### src/rtl/bus_pkg.sv
// Shared definitions for the slave-side request arbiters.
package bus_pkg;

  localparam int QTY_OF_DEVICES = 4;
  localparam int QTY_OF_MASTERS = 4;

  typedef enum logic {ARB_IDLE, ARB_BUSY} arb_state_t;

  // Index of the highest set bit; callers pass a one-hot (or zero) vector.
  function automatic int unsigned onehot_to_idx(input logic [31:0] onehot);
    int unsigned idx;
    idx = 0;
    for (int i = 0; i < 32; i++) begin
      if (onehot[i]) idx = unsigned'(i);
    end
    return idx;
  endfunction

endpackage

### src/rtl/rr_priority_picker.sv
// Round-robin winner selection: rotate the requests so ptr sits at bit 0,
// isolate the lowest set bit, then rotate the index back.
module rr_priority_picker #(
  parameter int N = bus_pkg::QTY_OF_MASTERS,
  localparam int W = $clog2(N)
) (
  input  logic [N-1:0] req,
  input  logic [W-1:0] ptr,
  output logic [N-1:0] win,
  output logic [W-1:0] idx
);
  import bus_pkg::*;

  logic [2*N-1:0] dbl;
  logic [N-1:0]   rot;
  logic [N-1:0]   first;
  int unsigned    sum;

  always_comb begin
    dbl   = {req, req} >> ptr;
    rot   = dbl[N-1:0];
    first = rot & (~rot + N'(1));
    sum   = 32'(ptr) + onehot_to_idx(32'(first));
    if (sum >= unsigned'(N)) sum = sum - unsigned'(N);
    win = '0;
    idx = '0;
    if (|req) begin
      win = N'(1) << sum;
      idx = W'(sum);
    end
  end

endmodule

### src/rtl/slave_request_arbiter.sv
// Per-slave round-robin arbiter with ack/withdraw/watchdog release.
// state    | meaning
// ARB_IDLE | no grant; pick the next winner from rr_ptr on any request
// ARB_BUSY | grant held for master_id until ack, withdraw or watchdog
module slave_request_arbiter #(
  parameter int QTY_OF_MASTERS = bus_pkg::QTY_OF_MASTERS,
  parameter int TIMEOUT_CYCLES = 255
) (
  input  logic                              clk,
  input  logic                              rst_n,
  input  logic [QTY_OF_MASTERS-1:0]         request_from_masters,
  input  logic                              slave_ack,
  output logic [QTY_OF_MASTERS-1:0]         grant,
  output logic                              grant_valid,
  output logic [$clog2(QTY_OF_MASTERS)-1:0] master_id,
  output logic                              timeout_err
);
  import bus_pkg::*;

  localparam int IW = $clog2(QTY_OF_MASTERS);
  localparam int CW = (TIMEOUT_CYCLES > 0) ? $clog2(TIMEOUT_CYCLES + 1) : 1;

  arb_state_t                state;
  logic [IW-1:0]             rr_ptr;
  logic [QTY_OF_MASTERS-1:0] pick_win;
  logic [IW-1:0]             pick_idx;
  logic                      timeout_hit;
  logic                      withdraw;
  logic                      release_now;

  rr_priority_picker #(.N(QTY_OF_MASTERS)) u_picker (
    .req (request_from_masters),
    .ptr (rr_ptr),
    .win (pick_win),
    .idx (pick_idx)
  );

  assign withdraw    = ~|(request_from_masters & grant);
  assign release_now = slave_ack | withdraw | timeout_hit;

  // Counter equals the number of completed BUSY cycles; fire as the last allowed one ends.
  generate
    if (TIMEOUT_CYCLES > 0) begin : g_wd
      logic [CW-1:0] wd_cnt;
      always_ff @(posedge clk) begin
        if (!rst_n)                                wd_cnt <= '0;
        else if (state == ARB_IDLE)                wd_cnt <= '0;
        else if (wd_cnt != CW'(TIMEOUT_CYCLES))    wd_cnt <= wd_cnt + CW'(1);
      end
      assign timeout_hit = (state == ARB_BUSY) && (wd_cnt == CW'(TIMEOUT_CYCLES - 1));
    end else begin : g_no_wd
      assign timeout_hit = 1'b0;
    end
  endgenerate

  always_ff @(posedge clk) begin
    if (!rst_n) begin
      state       <= ARB_IDLE;
      grant       <= '0;
      grant_valid <= 1'b0;
      master_id   <= '0;
      timeout_err <= 1'b0;
      rr_ptr      <= '0;
    end else begin
      timeout_err <= 1'b0;
      case (state)
        ARB_IDLE: begin
          if (|request_from_masters) begin
            grant       <= pick_win;
            grant_valid <= 1'b1;
            master_id   <= pick_idx;
            state       <= ARB_BUSY;
          end
        end
        ARB_BUSY: begin
          if (release_now) begin
            grant       <= '0;
            grant_valid <= 1'b0;
            master_id   <= '0;
            state       <= ARB_IDLE;
            rr_ptr      <= (master_id == IW'(QTY_OF_MASTERS - 1)) ? '0 : master_id + IW'(1);
            // An ack or a withdraw on the same cycle makes this an orderly release.
            timeout_err <= timeout_hit & ~slave_ack & ~withdraw;
          end
        end
      endcase
    end
  end

  a_onehot: assert property (@(posedge clk) $onehot0(grant));
  a_valid:  assert property (@(posedge clk) grant_valid == (|grant));
  a_busy:   assert property (@(posedge clk) (grant != '0) == (state == ARB_BUSY));

endmodule

### config.mk
export PLATFORM = ihp-sg13g2
export DESIGN_NAME = slave_request_arbiter
export DESIGN_NICKNAME = d
export VERILOG_FILES = /design/src/rtl/bus_pkg.sv /design/src/rtl/rr_priority_picker.sv /design/src/rtl/slave_request_arbiter.sv
export SDC_FILE = /design/constraint.sdc
export NUM_CORES = 1
export LEC_CHECK = 0
export BUFFER_PORTS_ARGS = -buffer_cell sg13g2_buf_2
export CORE_AREA = 22 22 86 89
export DETAILED_ROUTE_END_ITERATION = 12
export DIE_AREA = 0 0 108 111
export GPL_TIMING_DRIVEN = 1
export PLACE_DENSITY = 0.74
export SLEW_MARGIN = 20
export SYNTH_ARGS = -nofsm -noshare
export SYNTH_HDL_FRONTEND = slang
export SYNTH_HIERARCHICAL = 1
export SYNTH_SLANG_ARGS = --single-unit
### constraint.sdc
create_clock -name clk -period 0.95 [get_ports clk]
set_clock_uncertainty 0.1 [all_clocks]
set_input_delay 0.0475 -clock clk [delete_from_list [all_inputs] [get_ports clk]]
set_output_delay 0.0475 -clock clk [all_outputs]
set_load 0.01 [all_outputs]
==> results of run 1 <==
-- where the power goes --
group          switching, uW  internal, uW  total (uW)
Combinational            111          95.7         207
Sequential              18.6          1110        1130
Clock                    183           131         315
Total                    313          1340        1650
-- stage by stage --
stage / util [%] / instances
2_1_floorplan: - / 145
3_3_place_gp: 60.2 / 191
3_5_place_dp: 60.2 / 191
4_1_cts: 63.9 / 203
5_1_grt: 64.4 / 203
6_report: 64.4 / 203
-- cells in the final DEF, fill, tap and decap left out, drive strengths merged, types with 3 or more instances in the layout --
cell	Yosys	routed
nor2b	4	4
a21oi	14	14
o21ai	9	9
nand2b	3	3
inv	7	8
or2	3	3
buf	5	60
a22oi	3	3
a21o	6	6
tiehi	1	19
nor3	4	4
nand3	13	13
and3	3	3
nor2	6	6
nand2	7	7
dfrbpq	19	19
and2	7	7
-- registers in the layout, indices dropped and copies added, names as in the netlist --
register	cells
grant	4
state	1
grant_valid	1
timeout_err	1
rr_ptr	2
g_wd.wd_cnt	8
master_id	2
-- worst max-delay path, delay by kind of cell, from the launching register on --
kind | cells | cell delay, ns
AO/OA/AOI/OAI | 2 | 0.20
buffers and inverters | 1 | 0.15
flip-flops | 1 | 0.20
AND/OR/NAND/NOR | 2 | 0.35
-- layout make-up --
| class | instances | area (um2) |
|---|---|---|
| clock buffer | 7 | 59.9 |
| clock inverter | 1 | 5.44 |
| fill | 221 | 1460 |
| inverter | 7 | 38.1 |
| multi-input combinational | 95 | 992 |
| sequential | 19 | 938 |
| tie | 19 | 138 |
| timing repair buffer | 55 | 468 |
-- per-layer routing --
layer	share of wire (%)	wire (um)
Metal4	4.6	181
Metal2	59	2330
Metal5	0	0
Metal3	37	1450
-- synth_stat cells, drive strengths merged, types with 2 or more instances --
library cell	n	area share, %
nand2b	3	1.4
nor2b	4	1.8
o21ai	9	4.1
and4	2	1.5
a22oi	3	1.6
nand4	2	1.1
or2	3	1.5
mux2	2	1.8
a21o	6	3.8
nand2	7	2.7
xor2	2	1.5
a21oi	14	6.4
nor4	2	1.6
a221oi	2	1.5
inv	7	1.9
and2	7	3.2
nor3	4	1.8
and3	3	1.9
dfrbpq	19	47
buf	5	2.7
nor2	6	2.2
nand3	13	5.9
-- timing repair --
| item | in CTS | in global routing |
|---|---|---|
| setup buffers | 2 | 0 |
| hold endpoints to repair | 2 | 0 |
| pin swaps | 13 | 10 |
| setup endpoints to repair | 18 | 19 |
| hold buffers | 2 | 0 |
| gates resized for setup | 6 | 8 |
-- logic make-up (layout without fill, tap and decap cells) --
kind of cell           Yosys count  count (layout)  share of synthesized area (%)
buffers and inverters           12              70                           4.66
AO/OA/AOI/OAI                   34              34                           17.4
other                            1              19                          0.365
multiplexers                     2               2                           1.83
flip-flops                      19              19                           46.9
XOR/XNOR                         3               3                           2.19
AND/OR/NAND/NOR                 56              56                           26.7
-- worst max-delay path by stage --
stage / start / cells after the start / slack (ns) / to
3_3_place_gp: g_wd.wd_cnt[6] / 5 / -0.11 / master_id[0]
4_1_cts: g_wd.wd_cnt[7] / 5 / -0.16 / grant[0]
2_1_floorplan: g_wd.wd_cnt[6] / 4 / -0.06 / rr_ptr[0]
6_report: g_wd.wd_cnt[5] / 5 / -0.15 / grant_valid
5_1_grt: g_wd.wd_cnt[5] / 5 / -0.22 / grant[0]
3_5_place_dp: g_wd.wd_cnt[4] / 5 / -0.16 / grant[0]
==> metrics list, run 1 <==
- The flow ran to the end, but the final reports show violations.
- The checks that failed: negative setup slack.
- DRC errors left: 0
- Minimum setup slack in the final design: -0.147 ns
- The via count of the first global-routing pass came to 1,088.
* Final hold violation count: 0
* Required time worst endpoint: 0.93 ns
- Die Span X: 108 um
- Starting utilization of the core area: 48.4%
* Synthesized instance count: 127
* Initial antenna violation count: 0
* First DRT Iteration DRCs: 73
- CP max stage cell: sg13g2_dfrbpq_2
- Summed over all failing endpoints, the final setup total negative slack is -1.45 ns.
* P per Cell Area: 627 nW/um2
* RSZ-0062 raised after global routing: true
* Worst slack at placement: -0.158 ns
* GRT Metal2 Usage: 14.6%
- Core ar.: 4100 um2
- The longest clock path from root to sink contains 2 buffers.
* Height of the chip: 111 um
* Sequential cell area fraction in the yosys report: 46.9%
- Worst hold slack after final layout: 0.111 ns
- Power Total: 1650 uW
- Max-cap violations in this run came to 0.
- In the global route stage, Metal4 resource usage came out at 0.327%.
- The Yosys step of the flow raised 4 warnings.
- The congestion estimate from routability-driven global placement came to 0.493.
- Critical Path AT: 1.08 ns
* Antenna Cells: 0
* Max-fanout violation count: 0
- After detailed placement, the total cell area comes to 2470 um2.
- Final setup violation count: 15
* GR Util Metal3: 6.14%
- After clock tree synthesis, the clock-pin slew on the worst setup and hold paths is 0.07 ns.
- Derived from the worst setup path, the maximum achievable clock frequency is 911 MHz.
* Maximum number of pins on one net before global-route repair: 9
- Cell depth of the worst flop-to-flop path: 5
- The die covers 12,000 um2.
- Num ports: 15
- Clock tree synthesis inserted a total of 5 buffers.
- Post-Syn Area: 1990 um2
* Worst hold-check path type: primary input to register
* Count of buffers from port buffering: 14
* Detailed-placement wirelength estimate: 3160 um
* Routed length per instance: 19.6 um
- Peak VDD IR: 0.00566 V
* Register-to-register setup slack: -0.15 ns
- Count of distinct cell types in the synthesized netlist: 29
* Portion of the clock cycle consumed by the worst path in the final layout: 116%
- The worst setup path is captured at a register.
* Clock sinks: 19
* Most utilized layer in the global route result: Metal2
- FF-to-FF End: grant_valid
- The post-route netlist has 20.2% of its cells at a drive strength greater than 1.
* Largest stage delay, worst path: 0.20 ns
* Level count of the clock H-tree: 2
* Most frequently used flop master after synthesis: sg13g2_dfrbpq_1
- The worst setup path is launched from a register.
* Instance count along the most critical hold path: 6
* Synth-to-Final Area Change: 32.9%
* Area of all placed cells without fillers: 2640 um2
- The count of final max-slew check failures came to 0.
* Clock latency reported for the late side of the worst-skew pair: 0.20 ns
* Maximum fanout count along the critical path: 7
* TritonCTS clock tree: done
- Vias: 1,098
- Start-to-end type of the worst setup path: register to register
- Using the TritonRoute via totals, the vias-per-cell ratio works out to 5.41.
* Final #Nets: 209
- The first detailed-routing pass took 4 iterations.
- Subtracting the final worst setup slack from the clock period gives 1.10 ns.
- The first global-routing pass estimated 6530 um of wire.
* Num tapcells: 0
* Critical path cell sequence: and4_1 -> nand4_1 -> a22oi_1 -> buf_4 -> o21ai_1
- In this run the remaining antenna-violating nets after routing total 0.
- Worst hold path startpoint: request_from_masters[0]
- For this block, the routed nets add up to 3970 um of wire.
- Leakage power summed over all cells: 0.103 uW
- The worst hold path terminates at grant[0].
- Worst r2r src: g_wd.wd_cnt[5]
* Total GRT Usage: 4.93%
- Avg Inst Size Synth: 15.6 um2
* Transition time of the tightest slew-check pin: 0.186 ns
* Tightest slew margin relative to the limit: 92.6%
- Row generation in the floorplan step produced 17 rows.
- Synth Register Bits: 19
* CTS root buffer: sg13g2_buf_2
* Remaining global-route overflow: 0
Power figures use the tool's default switching activity.
==> run 2, diff against run 1 <==
==> constraint.sdc (replaced) <==
create_clock -name clk -period 0.95 [get_ports clk]
set_clock_uncertainty 0.1 [all_clocks]
set_input_delay 0.19 -clock clk [delete_from_list [all_inputs] [get_ports clk]]
set_output_delay 0.19 -clock clk [all_outputs]
set_load 0.01 [all_outputs]
==> run 2 against run 1 <==
- the run still ends with negative setup slack unresolved
- highest routed layer is now Metal5
- cell area grew 2.3%
- sequential power barely moved
- critical path type unchanged
- power fell by 0.99%
- setup slack improved by 0.023 ns
==> metrics list, run 2 (same netlist as run 1, synthesis figures left out) <==
- The slack of the worst reg-to-reg path came to -0.12 ns (was -0.15 ns).
- FF-to-FF End: master_id[1] (was grant_valid)
* Worst hold-check path type: primary input to register (unchanged)
* Start-to-end type of the worst setup path: register to register (unchanged)
- Via count of the first global-routing pass: 1,122 (was 1,088)
- Max Slew Vio Count: 0 (unchanged)
* Cell depth of the worst flop-to-flop path: 5 (unchanged)
* Failing checks: negative setup slack (unchanged)
- Share of total power in the clock network: 17.1% (was 19.0%)
- Num tapcells: 0 (unchanged)
* Required time worst endpoint: 0.92 ns (was 0.93 ns)
* Worst hold slack after final layout: 0.0211 ns (was 0.111 ns)
- The number of buffers between clock root and the deepest sink came to 2 (unchanged).
- Clock sinks: 19 (unchanged)
- The global placer's final weighted congestion was 0.497 (was 0.493).
* Detailed-placement wirelength estimate: 3060 um (was 3160 um)
- The share of cells above drive strength 1 is 24.8% (was 20.2%).
* Startpoint type of the worst setup path: register (unchanged)
- Max-fanout violation count: 0 (unchanged)
- Total CTS buffers: 5 (unchanged)
- Leading cell types in the layout, fill and taps excluded: sg13g2_buf_1 (30), sg13g2_buf_2 (24), sg13g2_tiehi (19) (was sg13g2_buf_1 (33), sg13g2_buf_2 (25), sg13g2_tiehi (19)).
- The pin count of the biggest net entering global routing is 9 (unchanged).
* First DRT Iteration DRCs: 106 (was 73)
* Remaining global-route overflow: 0 (unchanged)
- The maximum clock rate came to 931 MHz (was 911 MHz).
* Height of the chip: 111 um (unchanged)
- The number of logic stages on the critical path including buffering came to 5 (unchanged).
* Worst r2r src: g_wd.wd_cnt[7] (was g_wd.wd_cnt[5])
* Area of all placed cells without fillers: 2700 um2 (was 2640 um2)
* Number of detailed-routing iterations run before antenna repair: 4 (unchanged)
* Largest registers: g_wd.wd_cnt: 8 flops, grant: 4 flops (unchanged)
* Most frequent standard cell in the layout excluding fill and tap cells: sg13g2_buf_1 (unchanged)
* Vias: 1,115 (was 1,098)
- Share of power burned in combinational logic: 13.5% (was 12.5%)
* Number of maximum-capacitance violations: 0 (unchanged)
* Critical Path AT: 1.05 ns (was 1.08 ns)
* Metal4 WL: 96 um (was 181 um)
- Number of antenna-violating nets in the routed design: 0 (unchanged)
* Final hold violation count: 0 (unchanged)
- Largest stage delay, worst path: 0.20 ns (about the same)
* Clock-pin slew on the worst setup and hold paths: 0.06 ns (was 0.07 ns)
- Worst setup startpoint: g_wd.wd_cnt[7] (was g_wd.wd_cnt[5])
- The global-route wire length before repair is 6490 um (was 6530 um).
* Switching power: 306 uW (was 313 uW)
* FF+latch area: 942 um2 (was 938 um2)
- The portion of total power attributed to sequential cells was 69.3% (was 68.5%).
- The final count of negative-setup-slack endpoints came to 16 (was 15).
- The final-stage net count came to 210 (was 209).
* Final total negative setup slack: -1.27 ns (was -1.45 ns)
- The number of antenna diodes was 0 (unchanged).
- P per Cell Area: 607 nW/um2 (was 627 nW/um2)
- Area of the die: 12,000 um2 (unchanged)
* Level count of the clock H-tree: 2 (unchanged)
- Maximum fanout count along the critical path: 7 (unchanged)
- The reported leakage power was 0.104 uW (was 0.103 uW).
* Synth-to-Final Area Change: 35.9% (was 32.9%)
* Metal2 Routed Length: 2150 um (was 2330 um)
- Critical path cell sequence: and4_1 -> nand4_1 -> a22oi_1 -> buf_4 -> o21ai_1 (unchanged)
- Clock latency reported for the late side of the worst-skew pair: 0.20 ns (about the same)
* Core ar.: 4100 um2 (unchanged)
- The nature of the critical path endpoint is a register (unchanged).
* Num ports: 15 (unchanged)
* Switching Fraction: 18.7% (was 18.9%)
* Die Span X: 108 um (unchanged)
- The number of DRC violations after detailed routing was 0 (unchanged).
- The internal power consumption was 1330 uW (was 1340 uW).
* Peak VDD IR: 0.00741 V (was 0.00566 V)
- The root buffer cell is sg13g2_buf_2 (unchanged).
* Multi-input gate area: 1010 um2 (was 992 um2)
- Initial antenna violation count: 0 (unchanged)
- The CTS tree is done (unchanged).
- The combined global-route utilization of all metal layers came to 4.88% (was 4.93%).
- The smallest setup slack after layout came to -0.125 ns (was -0.147 ns).
- The transition time at the pin with the least slew margin was 0.220 ns (was 0.186 ns).
- Portion of the clock cycle consumed by the worst path in the final layout: 113% (was 116%)
- The hold buffer count at cts was 0 (was 2).
- The number of placement rows is 17 (unchanged).
- The end of the critical path was master_id[1] (was grant_valid).
- Placed standard-cell area: 2510 um2 (was 2470 um2)
- Family with the most delay on the worst path: simple AND/OR/NAND/NOR gates (unchanged)
- The register bank with the most flops was g_wd.wd_cnt (unchanged).
- RSZ-0062 raised after global routing: true (unchanged)
* Starting utilization of the core area: 48.4% (unchanged)
- The relative slew slack was 91.2% (was 92.6%).
- The critical-path cell with the highest stage delay is sg13g2_dfrbpq_2 (unchanged).
* Critical path buffers and inverters: 1 (unchanged)
- The via-per-instance ratio is 5.52 (was 5.41).
- The quantity of I/O buffers inserted on ports is 14 (unchanged).
- The flip-flop count of the largest register after layout was 8 (unchanged).
- Status: complete, but fails checks (unchanged).
* Crit path time final: 1.07 ns (was 1.10 ns)
- The total wire length came to 3990 um (was 3970 um).
- The filler cell count came to 204 (was 221).
- The Metal3 wirelength from detailed routing was 1750 um (was 1450 um).
- The final routed wire length divided by cell count was 19.8 um (was 19.6 um).
## run 2: changes by cell type in the layout (fill, tap and decap cells not counted), sizes merged
cell and delta:
dlygate4sd3 -2, buf +1
## run 2: layer usage
layer	share of wire, %	vias up	track usage, %
Metal5	0.025	-	0
Metal4	2.4	2	0
Metal3	44	28	7.55
Metal2	54	488	12.7
Metal1	-	597	-
## run 2: worst min path at each step
stage	slack, ns	from	endpoint	depth (start not counted)
floorplan	0.15	slave_ack	timeout_err	1
global placement	0.21	grant_valid	grant_valid	2
detailed placement	0.21	grant_valid	grant_valid	2
CTS	0.02	slave_ack	timeout_err	2
global route	0.007	slave_ack	timeout_err	2
finish	0.02	slave_ack	timeout_err	2
## run 2: per-stage QoR
stage          std cells  util, %  setup slack [ns]  power, uW
4_1_cts              201     63.7            -0.109       1620
3_3_place_gp         193     61.3            -0.165       1340
5_1_grt              202     65.8            -0.191       1700
2_1_floorplan        145        -           -0.0602       1260
3_5_place_dp         193     61.3            -0.177       1350
6_report             202     65.8            -0.125       1640
## run 2: layout make-up
cell class / instances / share of cell area [%]
multi-input combinational: 95 / 37.5
sequential: 19 / 34.9
timing repair buffer: 56 / 19.2
tie: 19 / 5.11
clock buffer: 5 / 1.68
inverter: 7 / 1.41
clock inverter: 1 / 0.202
## run 2: what timing repair did
action | in CTS | in global routing
endpoints found under the setup margin | 17 | 19
resized for setup | 8 | 16
setup buffers | 4 | 2
pin swaps | 13 | 14
## run 2: power groups by stage
stage | sequential [uW] | clock, uW | combinational [uW]
floorplan | 1150 | 0 | 112
finish | 1140 | 280 | 222
detailed placement | 1150 | 0 | 199
CTS | 1130 | 286 | 203
global route | 1140 | 316 | 243
global placement | 1150 | 0 | 195
==> run 3, diff against run 2 <==
- REMOVE_ABC_BUFFERS: default -> 1
==> run 3 against run 2 <==
- the flow still finishes with violations (negative setup slack)
- largest power group unchanged
- setup slack got worse by 0.044 ns
- clock power grew 1%
- cell count up 1.5%
- routed wire length up 6.2%
- global-route usage is 0.36 points higher
- flip-flop and latch count is the same
- cell area is 0.54% higher
- first-iteration DRC count shrank 0.94%
==> metrics list, run 3 (same netlist as run 1, synthesis figures left out) <==
- Status: complete, but fails checks (unchanged)
- Failing checks: negative setup slack (unchanged)
- The maximum net fanout on the critical path was 3 (was 7).
- The final antenna-violating net count was 0 (unchanged).
- The arrival time of data at the critical path endpoint was 1.10 ns (was 1.05 ns).
* Leading cell types in the layout, fill and taps excluded: sg13g2_buf_1 (37), sg13g2_buf_2 (21), sg13g2_tiehi (19) (was sg13g2_buf_1 (30), sg13g2_buf_2 (24), sg13g2_tiehi (19))
- Detailed-placement wirelength estimate: 3260 um (was 3060 um)
- Cell depth of the worst flop-to-flop path: 5 (unchanged)
- Share of total power in the clock network: 17.3% (was 17.1%)
* Clock sinks: 19 (unchanged)
* Vias: 1,164 (was 1,115)
- The first-pass iteration count of the detailed router was 4 (unchanged).
- The number of H-tree branching levels is 2 (unchanged).
- Largest registers: g_wd.wd_cnt: 8 flops, grant: 4 flops (unchanged).
- Num ports: 15 (unchanged)
* Num tapcells: 0 (unchanged)
* Worst hold-check path type: primary input to register (unchanged)
* Initial antenna violation count: 0 (unchanged)
- The final routed wire length divided by cell count is 20.7 um (was 19.8 um).
- P per Cell Area: 604 nW/um2 (was 607 nW/um2)
* Switching power: 310 uW (was 306 uW)
- Instance count along the most critical hold path: 2 (unchanged)
- Share of power burned in combinational logic: 13.6% (was 13.5%)
- The smallest setup slack after layout came to -0.168 ns (was -0.125 ns).
- DRC errors left: 0 (unchanged)
- Global-route wire length before repair: 6960 um (was 6490 um)
* Register-to-register setup slack: -0.17 ns (was -0.12 ns)
- The count of final max-slew check failures is 0 (unchanged).
- Top register by number of flip-flops: g_wd.wd_cnt (unchanged)
- Required time worst endpoint: 0.93 ns (was 0.92 ns)
- Switching Fraction: 18.9% (was 18.7%)
* Area of all placed cells without fillers: 2710 um2 (was 2700 um2)
- Remaining global-route overflow: 0 (unchanged)
- Worst hold slack after final layout: 0.0234 ns (was 0.0211 ns)
- The clock insertion delay at the later pin of the skew report was 0.19 ns (was 0.20 ns).
* RSZ-0062 raised after global routing: true (unchanged)
- The most common library cell in the layout ignoring fill and taps is sg13g2_buf_1 (unchanged).
- Transition time of the tightest slew-check pin: 0.178 ns (was 0.220 ns)
- The via-per-instance ratio was 5.68 (was 5.52).
- Core ar.: 4100 um2 (unchanged)
- The final count of negative-setup-slack endpoints came to 16 (unchanged).
- Antenna Cells: 0 (unchanged)
- Routed Wire Length: 4240 um (was 3990 um)
- The initial standard-cell utilization of the core was 48.4% (unchanged).
* Final total negative setup slack: -1.89 ns (was -1.27 ns)
- The maximum clock rate is 894 MHz (was 931 MHz).
- Count of placed standard cells including taps: 193 (unchanged)
- Clock-pin slew on the worst setup and hold paths: 0.06 ns (about the same)
- The final standard cell count with taps included and fillers excluded was 205 (was 202).
* Peak VDD IR: 0.00437 V (was 0.00741 V)
* Cell internal pwr: 1330 uW (about the same)
- The overall die width was 108 um (unchanged).
* Number of maximum-capacitance violations: 0 (unchanged)
* Synth-to-Final Area Change: 36.6% (was 35.9%)
* Tightest slew margin relative to the limit: 92.9% (was 91.2%)
* Area of the die: 12,000 um2 (unchanged)
- Placed standard-cell area: 2490 um2 (was 2510 um2)
* Final hold violation count: 0 (unchanged)
- The startpoint of the lowest-slack hold path is slave_ack (unchanged).
- The CTS tree is done (unchanged).
- The root buffer cell is sg13g2_buf_2 (unchanged).
- The ratio of final minimum period to clock period is 118% (was 113%).
- The flip-flop count of the largest register after layout was 8 (unchanged).
* Count of buffers from port buffering: 14 (unchanged)
* Height of the chip: 111 um (unchanged)
- Gp weighted congestion: 0.484 (was 0.497)
* Crit path time final: 1.12 ns (was 1.07 ns)
* Maximum number of pins on one net before global-route repair: 9 (unchanged)
- The reg-to-reg endpoint is rr_ptr[0] (was master_id[1]).
- The portion of total power attributed to sequential cells came to 69.1% (was 69.3%).
- Total CTS buffers: 5 (unchanged)
- The beginning of the worst register-to-register path was g_wd.wd_cnt[7] (unchanged).
- The max-fanout violation count was 0 (unchanged).
- Ratio of cells with drive above 1 in the final layout: 20.0% (was 24.8%)
* Standard-cell rows: 17 (unchanged)
- Max Root-Sink Buffers: 2 (unchanged)
* Leakage power summed over all cells: 0.101 uW (was 0.104 uW)
- The worst hold path endpoint is timeout_err (unchanged).
- Element type at the critical path end: register (unchanged)
- Via count of the first global-routing pass: 1,176 (was 1,122)
- Final #Nets: 213 (was 210)
- The type of the worst setup path is register to register (unchanged).
* Startpoint type of the worst setup path: register (unchanged)
- The combined global-route utilization of all metal layers is 5.24% (was 4.88%).
- The first-iteration detailed-routing DRC count came to 105 (was 106).
==> run 3: area by class of cell <==
type,instances,area (um2)
clock buffer,5,45.4
clock inverter,1,5.44
fill,215,1390
inverter,7,38.1
multi-input combinational,95,1000
sequential,19,934
tie,19,138
timing repair buffer,59,550
==> run 3: repair_timing <==
item	CTS	global route
endpoints found under the setup margin	18	19
endpoints found under the hold margin	0	0
hold buffers	0	0
pin swaps	21	6
setup buffers	4	2
resized for setup	12	8
==> run 3: worst max-delay path by stage <==
| stage | from | endpoint | slack (ns) | cells past startpoint |
|---|---|---|---|---|
| global route | g_wd.wd_cnt[6] | master_id[1] | -0.22 | 6 |
| global placement | g_wd.wd_cnt[6] | rr_ptr[0] | -0.12 | 5 |
| CTS | g_wd.wd_cnt[5] | rr_ptr[0] | -0.16 | 5 |
| finish | g_wd.wd_cnt[7] | rr_ptr[0] | -0.17 | 5 |
| floorplan | g_wd.wd_cnt[4] | grant[0] | -0.15 | 4 |
| detailed placement | g_wd.wd_cnt[1] | g_wd.wd_cnt[1] | -0.16 | 5 |
==> run 3: power by group through the flow <==
stage | Combinational [uW] | Sequential [uW] | Clock, uW
6_report | 223 | 1130 | 284
5_1_grt | 247 | 1130 | 323
2_1_floorplan | 96.4 | 1150 | 0
3_3_place_gp | 189 | 1150 | 0
4_1_cts | 203 | 1130 | 292
3_5_place_dp | 196 | 1150 | 0
==> run 3: critical path, stage by stage, from the launching register on <==
cell,delay (ns)
sg13g2_dfrbpq_1,0.20
sg13g2_and4_1,0.16
sg13g2_nand4_1,0.14
sg13g2_buf_1,0.11
sg13g2_a21o_1,0.14
sg13g2_mux2_1,0.15
==> run 3: per-stage QoR <==
stage | power, uW | worst slack [ns] | utilization [%]
finish | 1640 | -0.168 | 66.2
global route | 1700 | -0.222 | 66.2
CTS | 1630 | -0.164 | 64.2
detailed placement | 1350 | -0.158 | 60.7
global placement | 1340 | -0.125 | 60.7
floorplan | 1250 | -0.151 | -
==> run 3: layer usage <==
metal	global-route usage, %	part of all wire [%]	wire [um]	vias up
Metal5	0	0	0	-
Metal1	-	-	-	599
Metal2	14.1	56	2390	512
Metal3	6.64	35	1490	53
Metal4	1.59	8.5	359	0
